[config.mk]
export PLATFORM = ihp-sg13g2
export DESIGN_NAME = calc_ctrl
export DESIGN_NICKNAME = d
export VERILOG_FILES = /design/src/rtl/calc_pkg.sv /design/src/rtl/calc_timeout_cnt.sv /design/src/rtl/calc_ctrl.sv
export SDC_FILE = /design/constraint.sdc
export NUM_CORES = 1
export LEC_CHECK = 0
export ABC_AREA = 1
export BUFFER_PORTS_ARGS = -buffer_cell sg13g2_buf_2
export CAP_MARGIN = 10
export CORE_ASPECT_RATIO = 1.4
export CORE_UTILIZATION = 50
export CTS_BUF_LIST = sg13g2_buf_2
export CTS_CLUSTER_SIZE = 8
export DETAILED_ROUTE_END_ITERATION = 10
export GPL_TIMING_DRIVEN = 0
export PLACE_DENSITY_LB_ADDON = 0.15
export SLEW_MARGIN = 20
export SYNTH_ARGS = -nofsm -noshare
export SYNTH_HDL_FRONTEND = slang
export SYNTH_SLANG_ARGS = --single-unit
[constraint.sdc]
create_clock -name clk -period 1 [get_ports clk]
set_input_delay 0.1 -clock clk [delete_from_list [all_inputs] [get_ports clk]]
set_output_delay 0.1 -clock clk [all_outputs]
set_load 0.005 [all_outputs]
[src/rtl/calc_pkg.sv]
// Shared definitions for the 4-bit calculator: key codes, operator and state
// encodings, the operand register bundle and key classification helpers.
package calc_pkg;

  localparam logic [3:0] KEY_ADD = 4'hA;
  localparam logic [3:0] KEY_SUB = 4'hB;
  localparam logic [3:0] KEY_MUL = 4'hC;
  localparam logic [3:0] KEY_DIV = 4'hD;
  localparam logic [3:0] KEY_EQ  = 4'hE;
  localparam logic [3:0] KEY_CLR = 4'hF;

  typedef enum logic [1:0] {
    OP_ADD = 2'd0,
    OP_SUB = 2'd1,
    OP_MUL = 2'd2,
    OP_DIV = 2'd3
  } op_e;

  typedef enum logic [2:0] {
    S_A    = 3'd0,
    S_B    = 3'd1,
    S_EXEC = 3'd2,
    S_WAIT = 3'd3,
    S_SHOW = 3'd4
  } state_e;

  typedef struct packed {
    logic [3:0] a;
    logic [3:0] b;
    op_e        op;
    logic       a_set;
    logic       b_set;
  } operand_t;

  function automatic logic is_digit(input logic [3:0] k);
    return k <= 4'd9;
  endfunction

  function automatic logic is_op(input logic [3:0] k);
    return (k >= KEY_ADD) && (k <= KEY_DIV);
  endfunction

  function automatic op_e key_to_op(input logic [3:0] k);
    op_e op;
    case (k)
      KEY_SUB: op = OP_SUB;
      KEY_MUL: op = OP_MUL;
      KEY_DIV: op = OP_DIV;
      default: op = OP_ADD;
    endcase
    return op;
  endfunction

endpackage

[src/rtl/calc_timeout_cnt.sv]
// Watchdog for the datapath handshake: counts enabled cycles from a synchronous
// clear and holds at TIMEOUT-1, flagging expiry while it sits there.
module calc_timeout_cnt #(
  parameter int TIMEOUT = 64,
  parameter int CNT_W   = 7
) (
  input  logic clk,
  input  logic rst,
  input  logic clr,
  input  logic en,
  output logic expired
);

  localparam logic [CNT_W-1:0] LAST = CNT_W'(TIMEOUT - 1);

  logic [CNT_W-1:0] cnt;

  // NOTE: sequential state uses non-blocking assignments so every register
  // samples pre-edge values; blocking here would create order-dependent races.
  always_ff @(posedge clk) begin
    if (rst || clr) begin
      cnt <= '0;
    end else if (en && (cnt != LAST)) begin
      cnt <= cnt + CNT_W'(1);
    end
  end

  assign expired = (cnt == LAST);

endmodule

[src/rtl/calc_ctrl.sv]
// Sequencing FSM of the 4-bit calculator: collects operands and operator from
// the keypad, runs the shared datapath handshake and holds the result for display.
module calc_ctrl
  import calc_pkg::*;
#(
  parameter int TIMEOUT = 64,
  parameter int CNT_W   = 7
) (
  input  logic       clk,
  input  logic       rst,
  input  logic [3:0] key_code,
  input  logic       key_valid,
  output logic [3:0] dp_a,
  output logic [3:0] dp_b,
  output logic [1:0] dp_op,
  output logic       dp_start,
  input  logic       dp_done,
  input  logic [7:0] dp_result,
  output logic [7:0] result,
  output logic       result_valid,
  output logic       err,
  output logic       busy
);

  state_e     state, state_n;
  operand_t   regs, regs_n;
  logic [7:0] result_n;
  logic       err_n;
  logic       valid_n;
  logic       start;
  logic       in_wait;
  logic       expired;

  logic key_dig, key_op, key_eq, key_clr;

  assign key_dig = key_valid && is_digit(key_code);
  assign key_op  = key_valid && is_op(key_code);
  assign key_eq  = key_valid && (key_code == KEY_EQ);
  assign key_clr = key_valid && (key_code == KEY_CLR);

  assign in_wait = (state == S_WAIT);

  calc_timeout_cnt #(
    .TIMEOUT (TIMEOUT),
    .CNT_W   (CNT_W)
  ) u_timeout (
    .clk     (clk),
    .rst     (rst),
    .clr     (!in_wait),
    .en      (in_wait),
    .expired (expired)
  );

  always_ff @(posedge clk) begin
    if (rst) begin
      state        <= S_A;
      regs         <= '0;
      result       <= '0;
      err          <= 1'b0;
      result_valid <= 1'b0;
    end else begin
      state        <= state_n;
      regs         <= regs_n;
      result       <= result_n;
      err          <= err_n;
      result_valid <= valid_n;
    end
  end

  // NOTE: every signal assigned below gets a default first, so no path through
  // the case can leave one unassigned and infer a latch.
  always_comb begin
    state_n  = state;
    regs_n   = regs;
    result_n = result;
    err_n    = err;
    valid_n  = 1'b0;
    start    = 1'b0;

    case (state)
      S_A: begin
        if (key_dig) begin
          regs_n.a     = key_code;
          regs_n.a_set = 1'b1;
        end else if (key_op && regs.a_set) begin
          regs_n.op    = key_to_op(key_code);
          regs_n.b_set = 1'b0;
          state_n      = S_B;
        end else if (key_clr) begin
          regs_n = '0;
        end
      end

      S_B: begin
        if (key_dig) begin
          regs_n.b     = key_code;
          regs_n.b_set = 1'b1;
        end else if (key_op) begin
          regs_n.op = key_to_op(key_code);
        end else if (key_eq && regs.b_set) begin
          state_n = S_EXEC;
        end else if (key_clr) begin
          regs_n  = '0;
          state_n = S_A;
        end
      end

      S_EXEC: begin
        if ((regs.op == OP_DIV) && (regs.b == 4'd0)) begin
          result_n = '0;
          err_n    = 1'b1;
          valid_n  = 1'b1;
          state_n  = S_SHOW;
        end else begin
          start   = 1'b1;
          state_n = S_WAIT;
        end
      end

      S_WAIT: begin
        // A completion arriving on the timeout cycle still counts as success.
        if (dp_done) begin
          result_n = dp_result;
          err_n    = 1'b0;
          valid_n  = 1'b1;
          state_n  = S_SHOW;
        end else if (expired) begin
          result_n = '0;
          err_n    = 1'b1;
          valid_n  = 1'b1;
          state_n  = S_SHOW;
        end
      end

      S_SHOW: begin
        if (key_dig) begin
          regs_n.a     = key_code;
          regs_n.a_set = 1'b1;
          regs_n.b_set = 1'b0;
          result_n     = '0;
          err_n        = 1'b0;
          state_n      = S_A;
        end else if (key_op) begin
          // Chaining only works when the last result fits a 4-bit operand.
          if (!err && (result <= 8'd15)) begin
            regs_n.a     = result[3:0];
            regs_n.a_set = 1'b1;
            regs_n.op    = key_to_op(key_code);
            regs_n.b_set = 1'b0;
            result_n     = '0;
            err_n        = 1'b0;
            state_n      = S_B;
          end else begin
            err_n = 1'b1;
          end
        end else if (key_clr) begin
          regs_n   = '0;
          result_n = '0;
          err_n    = 1'b0;
          state_n  = S_A;
        end
      end

      default: begin
        regs_n   = '0;
        result_n = '0;
        err_n    = 1'b0;
        state_n  = S_A;
      end
    endcase
  end

  assign dp_a     = regs.a;
  assign dp_b     = regs.b;
  assign dp_op    = regs.op;
  assign dp_start = start;
  assign busy     = (state == S_EXEC) || in_wait;

endmodule
# After elaboration in Yosys (flattened, before gate mapping)
# Cells that the tools add are included.
# W data, S select, Z words.
[totals]
wordCells = 133
input_bits = 16
out_inout_bits = 22
regBits = 32
[op_classes]
n_addsub = 1
n_bitwise = 2
n_eq_ne = 29
reduce_logical = 25
magnitude_cmp = 4
mux = 62
[op_table]
columns = ["op", "n"]
rows = [
  ["$mux W8", 9],
  ["$pmux W12 S4", 1],
  ["$mux W3", 13],
  ["$mux W4", 9],
  ["$pmux W8 S4", 1],
  ["$mux W12", 2],
  ["$eq A4 B4 Y1 const B", 5],
  ["$ne A2 B2 Y1 const B", 9],
  ["$reduce_and A6 Y1", 3],
  ["$mux W1", 17],
  ["$ne A3 B3 Y1 const B", 5],
  ["$pmux W3 S5", 1],
  ["$mux W6", 2],
  ["$logic_and A1 B1 Y1", 10],
  ["$reduce_and A5 Y1", 2],
  ["$le A4 B4 Y1 const B", 2],
  ["$le A8 B4 Y1 const B", 1],
  ["$mux W2", 4],
  ["$ne A4 B4 Y1 const B", 2],
  ["$add A7 B1 Y7 const B", 1],
  ["$eq A7 B6 Y1 const B", 1],
  ["$ne A7 B6 Y1 const B", 1],
  ["$reduce_and A7 Y1", 1],
  ["$eq A3 B2 Y1 const B", 2],
  ["other kinds (15)", 19],
]

# Depth between registers and ports, before layout
# Gate-level depths: netlist of the first run.
[logic_depth]
depth_word = 7
depth_mapped = 11
mapped_depth_nobuf = 11

# Modules after synthesis
# Synthesis of the first run repeated with hierarchy kept, for this count alone.
[hier_totals]
hier_cells = 333
hier_area_um2 = 3984.4
[modules_own_cells]
columns = ["mod", "n_inst", "cells_each", "area_per_inst_um2"]
rows = [
  ["calc_ctrl", 1, 285, 3293.1],
  ["calc_timeout_cnt", 1, 48, 691.3],
]

# Worst setup path before layout of the first run
# Ideal clock, no wire load.
[synth_path]
kind = "reg-to-reg"
from = "reg state[0]"
to = "reg result[0]"
synth_period_minus_slack_ps = 1063
path_slack_ps = -63
required_ps = 874
stages_incl_launch_ff = 11
t_arrival_ps = 937
cell_sequence = "dfrbpq_1 > nor2_2 > inv_4 > nor2_2 > nand3_1 > inv_1 > nor2_2 > nand3_1 > buf_8 > nand2_2 > a21oi_2"
[synth_between]
elab_chain_len = 4
word_cells_on_any_way = 13
classes_between = "eq/ne (8); mux (1); bitwise (1); reduce/logical (3)"
[synth_rtl]
columns = ["item", "line_no", "rtl"]
rows = [
  ["start: declaration", "calc_ctrl.sv:25", "state_e state, state_n;"],
  ["start signal: assignment", "calc_ctrl.sv:62", "state <= state_n;"],
  ["parallel branches: the longest is 4 deep, another holds $reduce_and A5 Y1", "n/a", ""],
  ["end signal: assignment", "calc_ctrl.sv:64", "result <= result_n;"],
  ["end: declaration", "calc_ctrl.sv:19", "output logic [7:0] result,"],
]
# Parallel ways; which one is timed is not known.
# A chain may end at the register's enable or synchronous reset.

# Final worst setup path of the first run
[layout_path]
from = "reg state[0]"
to = "reg regs, in the netlist dp_a[1]"
[layout_between]
elab_chain_len = 4
word_cells_on_any_way = 14
classes_between = "eq/ne (9); mux (1); bitwise (1); reduce/logical (3)"
[layout_rtl]
columns = ["item", "line_no", "rtl"]
rows = [
  ["parallel branches: the longest is 4 deep, another holds $reduce_and A6 Y1", "n/a", ""],
  ["end signal: assignment", "calc_ctrl.sv:63", "regs <= regs_n;"],
  ["end: declaration", "calc_ctrl.sv:26", "operand_t regs, regs_n;"],
]
# Parallel ways; which one is timed is not known.

==> results of run 1 <==
[final timing paths]
check	slack [ps]	endpoint	cells after the start
worst max-delay path	-200	dp_a[1]	11
worst min-delay path	40	result[5]	3
worst max register to register	-200	dp_a[1]	11
worst min register to register	300	u_timeout.cnt[6]	2
[cell families after synthesis]
group / synth area share
AO/OA/AOI/OAI: 0.1013
buffers and inverters: 0.08411
flip-flops: 0.4015
other: 0.001859
AND/OR/NAND/NOR: 0.4113
[power by group through the flow]
stage,Sequential [mW],Combinational (mW),Clock [mW]
3_5_place_dp,2.01,1.04,0
5_1_grt,1.99,1.54,0.682
4_1_cts,1.98,1.23,0.625
6_report,1.98,1.40,0.600
2_1_floorplan,1.98,0.787,0
3_3_place_gp,2.01,1.02,0
[synth_stat cells (all sizes together)]
cell type  number
nand2b          7
a21oi          25
a22oi           4
o21ai           9
nor3           12
nor2b          13
tiehi           1
and2            1
nand3          18
buf            14
nand4           1
dfrbpq         32
nand3b          1
inv            35
nor2           44
nand2          98
[metal layers]
metal	track usage	share of wire	vias to the layer above
Metal5	0	0.0021	-
Metal1	-	-	1250
Metal2	0.2239	0.54	1017
Metal3	0.1073	0.37	106
Metal4	0.009171	0.082	7
[worst max-delay path, cell delays in order (launching register included)]
cell and delay [ps]:
sg13g2_dfrbpq_2 220, sg13g2_nor2_2 90, sg13g2_inv_4 40, sg13g2_nor2_2 90, sg13g2_buf_2 100, sg13g2_nand3_1 110, sg13g2_buf_2 130, sg13g2_nand2_2 70
sg13g2_inv_2 40, sg13g2_nand2_2 60, sg13g2_nand2_1 60, sg13g2_a21oi_1 70
[cell type report]
class	instances	area, µm²
multi-input combinational	233	2210
fill	409	2308
clock buffer	15	136.1
inverter	35	230.4
buffer	13	96.16
timing repair buffer	94	802.0
sequential	32	1579
tie	32	232.2
[state kept, by name (all words and copies together), names as in the netlist]
signal and flops:
dp_op 2, err 1, result 8, u_timeout.cnt 7, regs 2, dp_b 4, dp_a 4, state 3
result_valid 1
[metrics by stage]
step	utilization	total power, mW	area, µm²	std cells	hold WS (ps)
after global routing	0.6961	4.210	5285	454	2.930
after floorplan	-	2.768	4133	346	221.1
after global placement	0.5885	3.026	4469	383	269.8
final	0.6961	3.983	5285	454	36.77
after detailed placement	0.5924	3.047	4498	387	281.2
after CTS	0.6631	3.840	5035	440	26.62
[timing repair]
item                       CTS  global route
setup endpoints to repair   29            32
resized for setup           38            36
setup buffers               41            14
pin swaps                   18            24
==> flow_metrics.tcl, run 1 <==
set metrics [dict create \
    core_region_area_um2 7593 \
    crit_type "flop to flop" \
    max-vdd-ir-drop_v 0.01135 \
    worst_hold_startpoint "dp_result[5]" \
    outcome "complete, but fails checks" \
    grt_use_total 0.08069 \
    detailroute.wirelength.metal4_um 731 \
    route.layer.metal2.wl_um 4853 \
    grt_antenna_before_repair 0 \
    grt_overflow_total 0 \
    critPathCaptureType "flop" \
    cp-start-kind "flop" \
    ant_nets 0 \
    n_antenna_cell 0 \
    drt-initial-drc-count 160 \
    drive_above_1_share 0.3656 \
    synthesis.instances 315 \
    final.setup.worst_slack_ps -198.4 \
    pin_count_of_the_biggest_net_entering_global_routing 9 \
    cts_buffers 9 \
    num_io_pins 38 \
    die-height_um 139.6 \
    area.growth.synth_to_final_pct 35.36 \
    drv_cap 0 \
    worst_slack_at_placement_ps -502.8 \
    report.final.slew_viol_count 0 \
    slew_headroom 0.8844 \
    synth.ff_latch_count 32 \
    detail_route.vias_per_cell 5.242 \
    switching_share 0.2872 \
    violations "negative setup slack" \
    ctsLongestPathBuffers 2 \
    globalplace.congestion 0.5278 \
    cp.arrival_ps 1320 \
    cts_root_buf "sg13g2_buf_2" \
    drv_fanout 0 \
    cts.hold.buffers_added 0 \
    synthesis.area_per_instance_um2 12.40 \
    worstReg2RegStart "state[0]" \
    cp_data_required_time_ps 1120 \
    internal-power_mw 2.839 \
    synth_area_leader "sg13g2_dfrbpq_1" \
    core.rowCount 27 \
    wl_metal3_um 3343 \
    fmax_mhz 834.4 \
    net-switching-power_mw 1.144 \
    comb_power_share 0.351 \
    well_tap_count 0 \
    portBuffers 37 \
    layout.nets 466 \
    number_of_distinct_standard_cells_referenced_by_the_synthesized_netlist 25 \
    powerDensity_nw_per_um2 753.5 \
    timing_worst_slew_pin_value_ps 289.9 \
    drt-wirelength-per-cell_um 19.71 \
    cp-startpoint "state[0]" \
    finClkSkew_ps 8.289 \
    tritoncts_num_sinks 32 \
    worst_hold_path_type "primary input to flop" \
    cts_htree_levels 3 \
    initial_core_util 0.5142 \
    via_count 2380 \
    cts_tree "built" \
    crit_share_post_route 1.198 \
    min_period_ps 1198 \
    ys_top_cells_by_area "sg13g2_dfrbpq_1, sg13g2_nand2_1, sg13g2_nor2_1" \
    wire_length_of_the_first_global_routing_pass_um 13520 \
    power.clock.fraction 0.151 \
    path_clk_slew_ps 60 \
    place.detailed.hpwl_um 6090 \
    worstSkewPairLatency_ps 250 \
    setup-tns-final_ps -3914 \
    drt-total-wl_um 8947 \
    synthesis.yosys.warnings 1 \
    grt_pass1_vias 2257 \
    synthesis.area_um2 3905 \
    dieArea_um2 15310 \
    setup_viol 27 \
    firstDrtPassIters 4 \
    crit_path_max_fanout 5 \
    drcViolationCount 0 \
    hold_viol_final 0 \
    post-synth-top-area-fraction 0.4015 \
    setup_repair_after_global_routing_missed_its_margin "yes" \
    most-common-layout-cells "sg13g2_nand2_1, sg13g2_buf_2, sg13g2_buf_1" \
    die_x_um 109.7 \
    synth_seq_area_share 0.4015 \
    seq_power_share 0.498 \
    cellLeakagePower_nw 168.4 \
]
Power figures use the tool's default switching activity.
==> run 2: changes to the inputs <==
--- a/config.mk
+++ b/config.mk
@@ -13,8 +13,8 @@
 export CTS_BUF_LIST = sg13g2_buf_2
 export CTS_CLUSTER_SIZE = 8
 export DETAILED_ROUTE_END_ITERATION = 10
-export GPL_TIMING_DRIVEN = 0
 export PLACE_DENSITY_LB_ADDON = 0.15
+export SETUP_SLACK_MARGIN = 0.4
 export SLEW_MARGIN = 20
 export SYNTH_ARGS = -nofsm -noshare
 export SYNTH_HDL_FRONTEND = slang
==> flow_metrics.tcl, run 2 (synthesis gave the netlist of run 1 again) <==
set metrics [dict create \
    worstReg2RegStart "state[1]" \
    place.detailed.hpwl_um 6623 \
    die-height_um 139.6 \
    max-vdd-ir-drop_v 0.01054 \
    setup_repair_after_global_routing_missed_its_margin "yes" \
    grt_pass1_vias 2479 \
    portBuffers 37 \
    cp.arrival_ps 1300 \
    cts_htree_levels 3 \
    outcome "complete, but fails checks" \
    grt_use_total 0.08473 \
    cp_slowest_stage_delay_ps 210 \
    cts_buffers 9 \
    timing_worst_slew_pin_value_ps 251.8 \
    n_antenna_cell 0 \
    detail_route.vias_per_cell 5.142 \
    setup_viol 32 \
    worst_hold_startpoint "dp_result[2]" \
    tritoncts_num_sinks 32 \
    ctsLongestPathBuffers 2 \
    timing.critical_path.slowest_stage_cell "sg13g2_dfrbpq_2" \
    crit_type "flop to flop" \
    well_tap_count 0 \
    dieArea_um2 15310 \
    hold_viol_final 0 \
    drive_above_1_share 0.3917 \
    timing.reg2reg.worst_path_depth 10 \
    drt-total-wl_um 9594 \
    initial_core_util 0.5142 \
    area.growth.synth_to_final_pct 52.18 \
    final.setup.worst_slack_ps -180.4 \
    drcViolationCount 0 \
    critical-path-top-cell-by-count "sg13g2_nor2_2" \
    cp_data_required_time_ps 1120 \
    worst_hold_path_type "primary input to flop" \
    violations "negative setup slack" \
    wire_length_of_the_first_global_routing_pass_um 14490 \
    drt-initial-drc-count 230 \
    crit_path_max_fanout 6 \
    firstDrtPassIters 4 \
    layout_commonest_cell "sg13g2_buf_1" \
    min_period_ps 1180 \
    largest_reg_flops 8 \
    largest-register "result" \
    critPathCaptureType "flop" \
    drv_cap 0 \
    cellLeakagePower_nw 144.9 \
    drv_fanout 0 \
    timing.critical_path.cells "nor2_2, inv_4, nor2_2, nand3_1, inv_2, nor2_2, nand3_1, buf_4, nand2_2, a21oi_2" \
    core.rowCount 27 \
    reg2reg_to "result[1]" \
    ant_nets 0 \
    grt_antenna_before_repair 0 \
    report.final.slew_viol_count 0 \
    fmax_mhz 847.2 \
    worst_hold_path_ep "result[2]" \
    drt-wirelength-per-cell_um 18.89 \
    worstSkewPairLatency_ps 250 \
    crit_share_post_route 1.180 \
    grt_overflow_total 0 \
    most-common-layout-cells "sg13g2_buf_1, sg13g2_buf_2, sg13g2_nand2_1" \
    post_route_non_filler_standard_cell_count 508 \
    cts_tree "built" \
    layout.nets 519 \
    leading_registers_by_flop_count "result x8, u_timeout.cnt x7" \
    cts_root_buf "sg13g2_buf_2" \
    globalplace.congestion 0.5178 \
    finClkSkew_ps 4.119 \
    reg2reg_slack_ps -180 \
    hold_path_depth 3 \
    powerDensity_nw_per_um2 704.9 \
    core_region_area_um2 7593 \
    die_x_um 109.7 \
    num_io_pins 38 \
    place.detailed.instances 447 \
    via_count 2612 \
    path_clk_slew_ps 60 \
    slew_headroom 0.8996 \
    filler_cell_count 348 \
    design_power_total_mw 4.188 \
    cp-start-kind "flop" \
    pin_count_of_the_biggest_net_entering_global_routing 9 \
]
-- run 2: cell count changes in the layout (fill, tap and decap cells not counted), moves of 2 or more --
cell             change
sg13g2_buf_1        +38
sg13g2_dfrbpq_1     -12
sg13g2_dfrbpq_2     +12
sg13g2_buf_8        +11
sg13g2_nand2_1       -8
sg13g2_nand2_2       +8
sg13g2_nor2_1        +4
sg13g2_nor2_2        -4
sg13g2_buf_4         +3
sg13g2_nor3_1        -2
sg13g2_nor3_2        +2
-- run 2: area by class of cell --
| type | count | area (µm²) | area share |
|---|---|---|---|
| multi-input cells | 233 | 2243 | 0.3774 |
| inverters | 35 | 228.6 | 0.03847 |
| tie cells | 32 | 232.2 | 0.03908 |
| clock buffers | 16 | 145.2 | 0.02443 |
| flip-flops and latches | 32 | 1600 | 0.2693 |
| repair buffers | 160 | 1493 | 0.2513 |
-- run 2: where the power goes --
group,switching [mW],internal [mW],total (mW)
Clock,0.314,0.309,0.623
Sequential,0.0552,1.91,1.97
Combinational,0.823,0.774,1.60
Total,1.19,3.00,4.19
-- run 2: what timing repair did --
| action | 4_1_cts | 5_1_grt |
|---|---|---|
| endpoints found under the hold margin | 0 | 1 |
| pin swaps | 33 | 15 |
| cloned | 0 | 0 |
| endpoints found under the setup margin | 54 | 54 |
| resized for setup | 57 | 38 |
| hold buffers | 0 | 1 |
| setup buffers | 35 | 9 |
-- run 2: per-stage QoR --
step	utilization	setup slack [ps]	instance area [µm²]	setup TNS, ps	hold WS (ps)
2_1_floorplan	-	-38.47	4177	-444.3	221.0
3_3_place_gp	0.6588	-128.8	5002	-2231	270.2
3_5_place_dp	0.6588	-152.0	5002	-2773	270.8
4_1_cts	0.7407	-114.0	5625	-2068	12.18
5_1_grt	0.7826	-244.1	5942	-6099	0.09087
6_report	0.7826	-180.4	5942	-3690	32.17
-- run 2: worst max path at each step --
| stage | depth (start not counted) | end | from |
|---|---|---|---|
| 6_report | 10 | result[1] | state[1] |
| 3_3_place_gp | 10 | dp_b[3] | state[1] |
| 4_1_cts | 10 | result[1] | state[0] |
| 5_1_grt | 10 | result[1] | state[1] |
| 2_1_floorplan | 8 | result[0] | state[0] |
| 3_5_place_dp | 11 | dp_a[0] | key_code[3] |
-- run 2: critical path, delay by kind of cell, from the launching register on --
| family | cells | cell delay, ps |
|---|---|---|
| compound gates | 1 | 60 |
| simple gates | 6 | 520 |
| flops | 1 | 210 |
| buf+inv | 3 | 260 |
-- run 2: layer usage --
| metal | global-route usage | routed length, µm |
|---|---|---|
| Metal2 | 0.2511 | 5321 |
| Metal3 | 0.1061 | 3380 |
| Metal4 | 0.002530 | 893 |
| Metal5 | 0 | 0 |
==> run 3: changes to the inputs <==
--- a/config.mk
+++ b/config.mk
@@ -13,7 +13,7 @@
 export CTS_BUF_LIST = sg13g2_buf_2
 export CTS_CLUSTER_SIZE = 8
 export DETAILED_ROUTE_END_ITERATION = 10
-export PLACE_DENSITY_LB_ADDON = 0.15
+export PLACE_DENSITY = 0.75
 export SETUP_SLACK_MARGIN = 0.4
 export SLEW_MARGIN = 20
 export SYNTH_ARGS = -nofsm -noshare
==> flow_metrics.tcl, run 3 (synthesis gave the netlist of run 1 again) <==
set metrics [dict create \
    cts_htree_levels 3 \
    layout_commonest_cell "sg13g2_buf_1" \
    cp-start-kind "flop" \
    dieArea_um2 15310 \
    place.detailed.hpwl_um 6697 \
    core.rowCount 27 \
    cellLeakagePower_nw 140.9 \
    ant_nets 0 \
    drt-initial-drc-count 195 \
    drcViolationCount 0 \
    place.detailed.instances 451 \
    setup_viol 33 \
    well_tap_count 0 \
    portBuffers 37 \
    n_antenna_cell 0 \
    outcome "complete, but fails checks" \
    area.growth.synth_to_final_pct 53.95 \
    firstDrtPassIters 4 \
    path_clk_slew_ps 70 \
    worst_hold_path_type "primary input to flop" \
    crit_path_max_fanout 4 \
    timing_worst_slew_pin_value_ps 286.7 \
    wire_length_of_the_first_global_routing_pass_um 14540 \
    leading_registers_by_flop_count "result x8, u_timeout.cnt x7" \
    cts_root_buf "sg13g2_buf_2" \
    largest-register "result" \
    cp_data_required_time_ps 1130 \
    die-height_um 139.6 \
    min_period_ps 1246 \
    drt-wirelength-per-cell_um 19.30 \
    globalplace.congestion 0.5163 \
    grt_pass1_vias 2457 \
    layout.nets 529 \
    fmax_mhz 802.8 \
    initial_core_util 0.5142 \
    tritoncts_num_sinks 32 \
    core_region_area_um2 7593 \
    finClkSkew_ps 18.45 \
    cts_tree "built" \
    die_x_um 109.7 \
    drt-total-wl_um 9957 \
    cp.arrival_ps 1370 \
    pin_count_of_the_biggest_net_entering_global_routing 9 \
    worstSkewPairLatency_ps 260 \
    ctsLongestPathBuffers 2 \
    drv_cap 0 \
    most-common-layout-cells "sg13g2_buf_1, sg13g2_buf_2, sg13g2_nand2_2" \
    report.final.slew_viol_count 0 \
    hold_viol_final 0 \
    crit_share_post_route 1.246 \
    violations "negative setup slack" \
    max-vdd-ir-drop_v 0.007228 \
    critPathCaptureType "flop" \
    final.setup.worst_slack_ps -245.6 \
    largest_reg_flops 8 \
    cts_buffers 9 \
    num_io_pins 38 \
    slew_headroom 0.8857 \
    grt_use_total 0.08641 \
    post_route_non_filler_standard_cell_count 516 \
    crit_type "flop to flop" \
    via_count 2662 \
    grt_antenna_before_repair 0 \
    detail_route.vias_per_cell 5.159 \
    drive_above_1_share 0.4050 \
    worst_slack_at_placement_ps -207.7 \
    setup_repair_after_global_routing_missed_its_margin "yes" \
    grt_overflow_total 0 \
    powerDensity_nw_per_um2 697.5 \
    drv_fanout 0 \
]
==> run 3: critical path, cell delays in order, from the launching register on <==
cell	delay, ps
sg13g2_dfrbpq_2	210
sg13g2_inv_2	40
sg13g2_nand3_1	150
sg13g2_buf_2	140
sg13g2_inv_4	30
sg13g2_nand2_2	70
sg13g2_buf_1	100
sg13g2_nand2_2	40
sg13g2_buf_1	80
sg13g2_nor2b_1	50
sg13g2_nand2_2	70
sg13g2_nand2_2	70
sg13g2_a21oi_2	70
==> run 3: cell type report <==
cell class                 instances  area (µm²)
clock buffer                      14       127.0
fill                             340        1582
inverter                          35       234.1
multi-input combinational        233        2283
sequential                        32        1593
tie                               32       232.2
timing repair buffer             170        1542
==> run 3: path summary, 6_finish.rpt <==
| path | startpoint | end | slack (ps) | cells past startpoint |
|---|---|---|---|---|
| setup / recovery | state[1] | dp_a[3] | -250 | 12 |
| hold / removal | rst | state[1] | 30 | 2 |
| setup reg to reg | state[1] | dp_a[3] | -250 | 12 |
| hold reg to reg | u_timeout.cnt[6] | u_timeout.cnt[6] | 290 | 2 |
==> run 3: repair_timing <==
item                                    CTS  global route
pin swaps                                27            20
endpoints found under the setup margin   54            54
endpoints found under the hold margin     0             7
setup buffers                            23            21
hold buffers                              0             7
resized for setup                        71            37
==> run 3: metrics by stage <==
step	utilization	hold slack [ps]	total power [mW]	cell area (µm²)	TNS, ps
2_1_floorplan	-	221.0	2.779	4177	-444.3
3_3_place_gp	0.6612	271.5	3.158	5020	-2578
3_5_place_dp	0.6612	275.4	3.185	5020	-3043
4_1_cts	0.7317	3.845	3.961	5556	-2025
5_1_grt	0.7916	5.845	4.416	6011	-6862
6_report	0.7916	33.74	4.193	6011	-4569
==> run 3: report_power, final <==
part / switching [mW] / internal (mW)
Clock: 0.312 / 0.271
Sequential: 0.0508 / 1.91
Combinational: 0.872 / 0.773
Total: 1.23 / 2.96
==> run 3: metal layers <==
layer | vias to the layer above | global-route usage | wire (µm) | part of all wire
Metal1 | 1378 | - | - | -
Metal2 | 1165 | 0.2454 | 5671 | 0.57
Metal4 | 0 | 0.001581 | 819 | 0.082
Metal5 | - | 0 | 0 | 0
Metal3 | 119 | 0.1168 | 3466 | 0.35
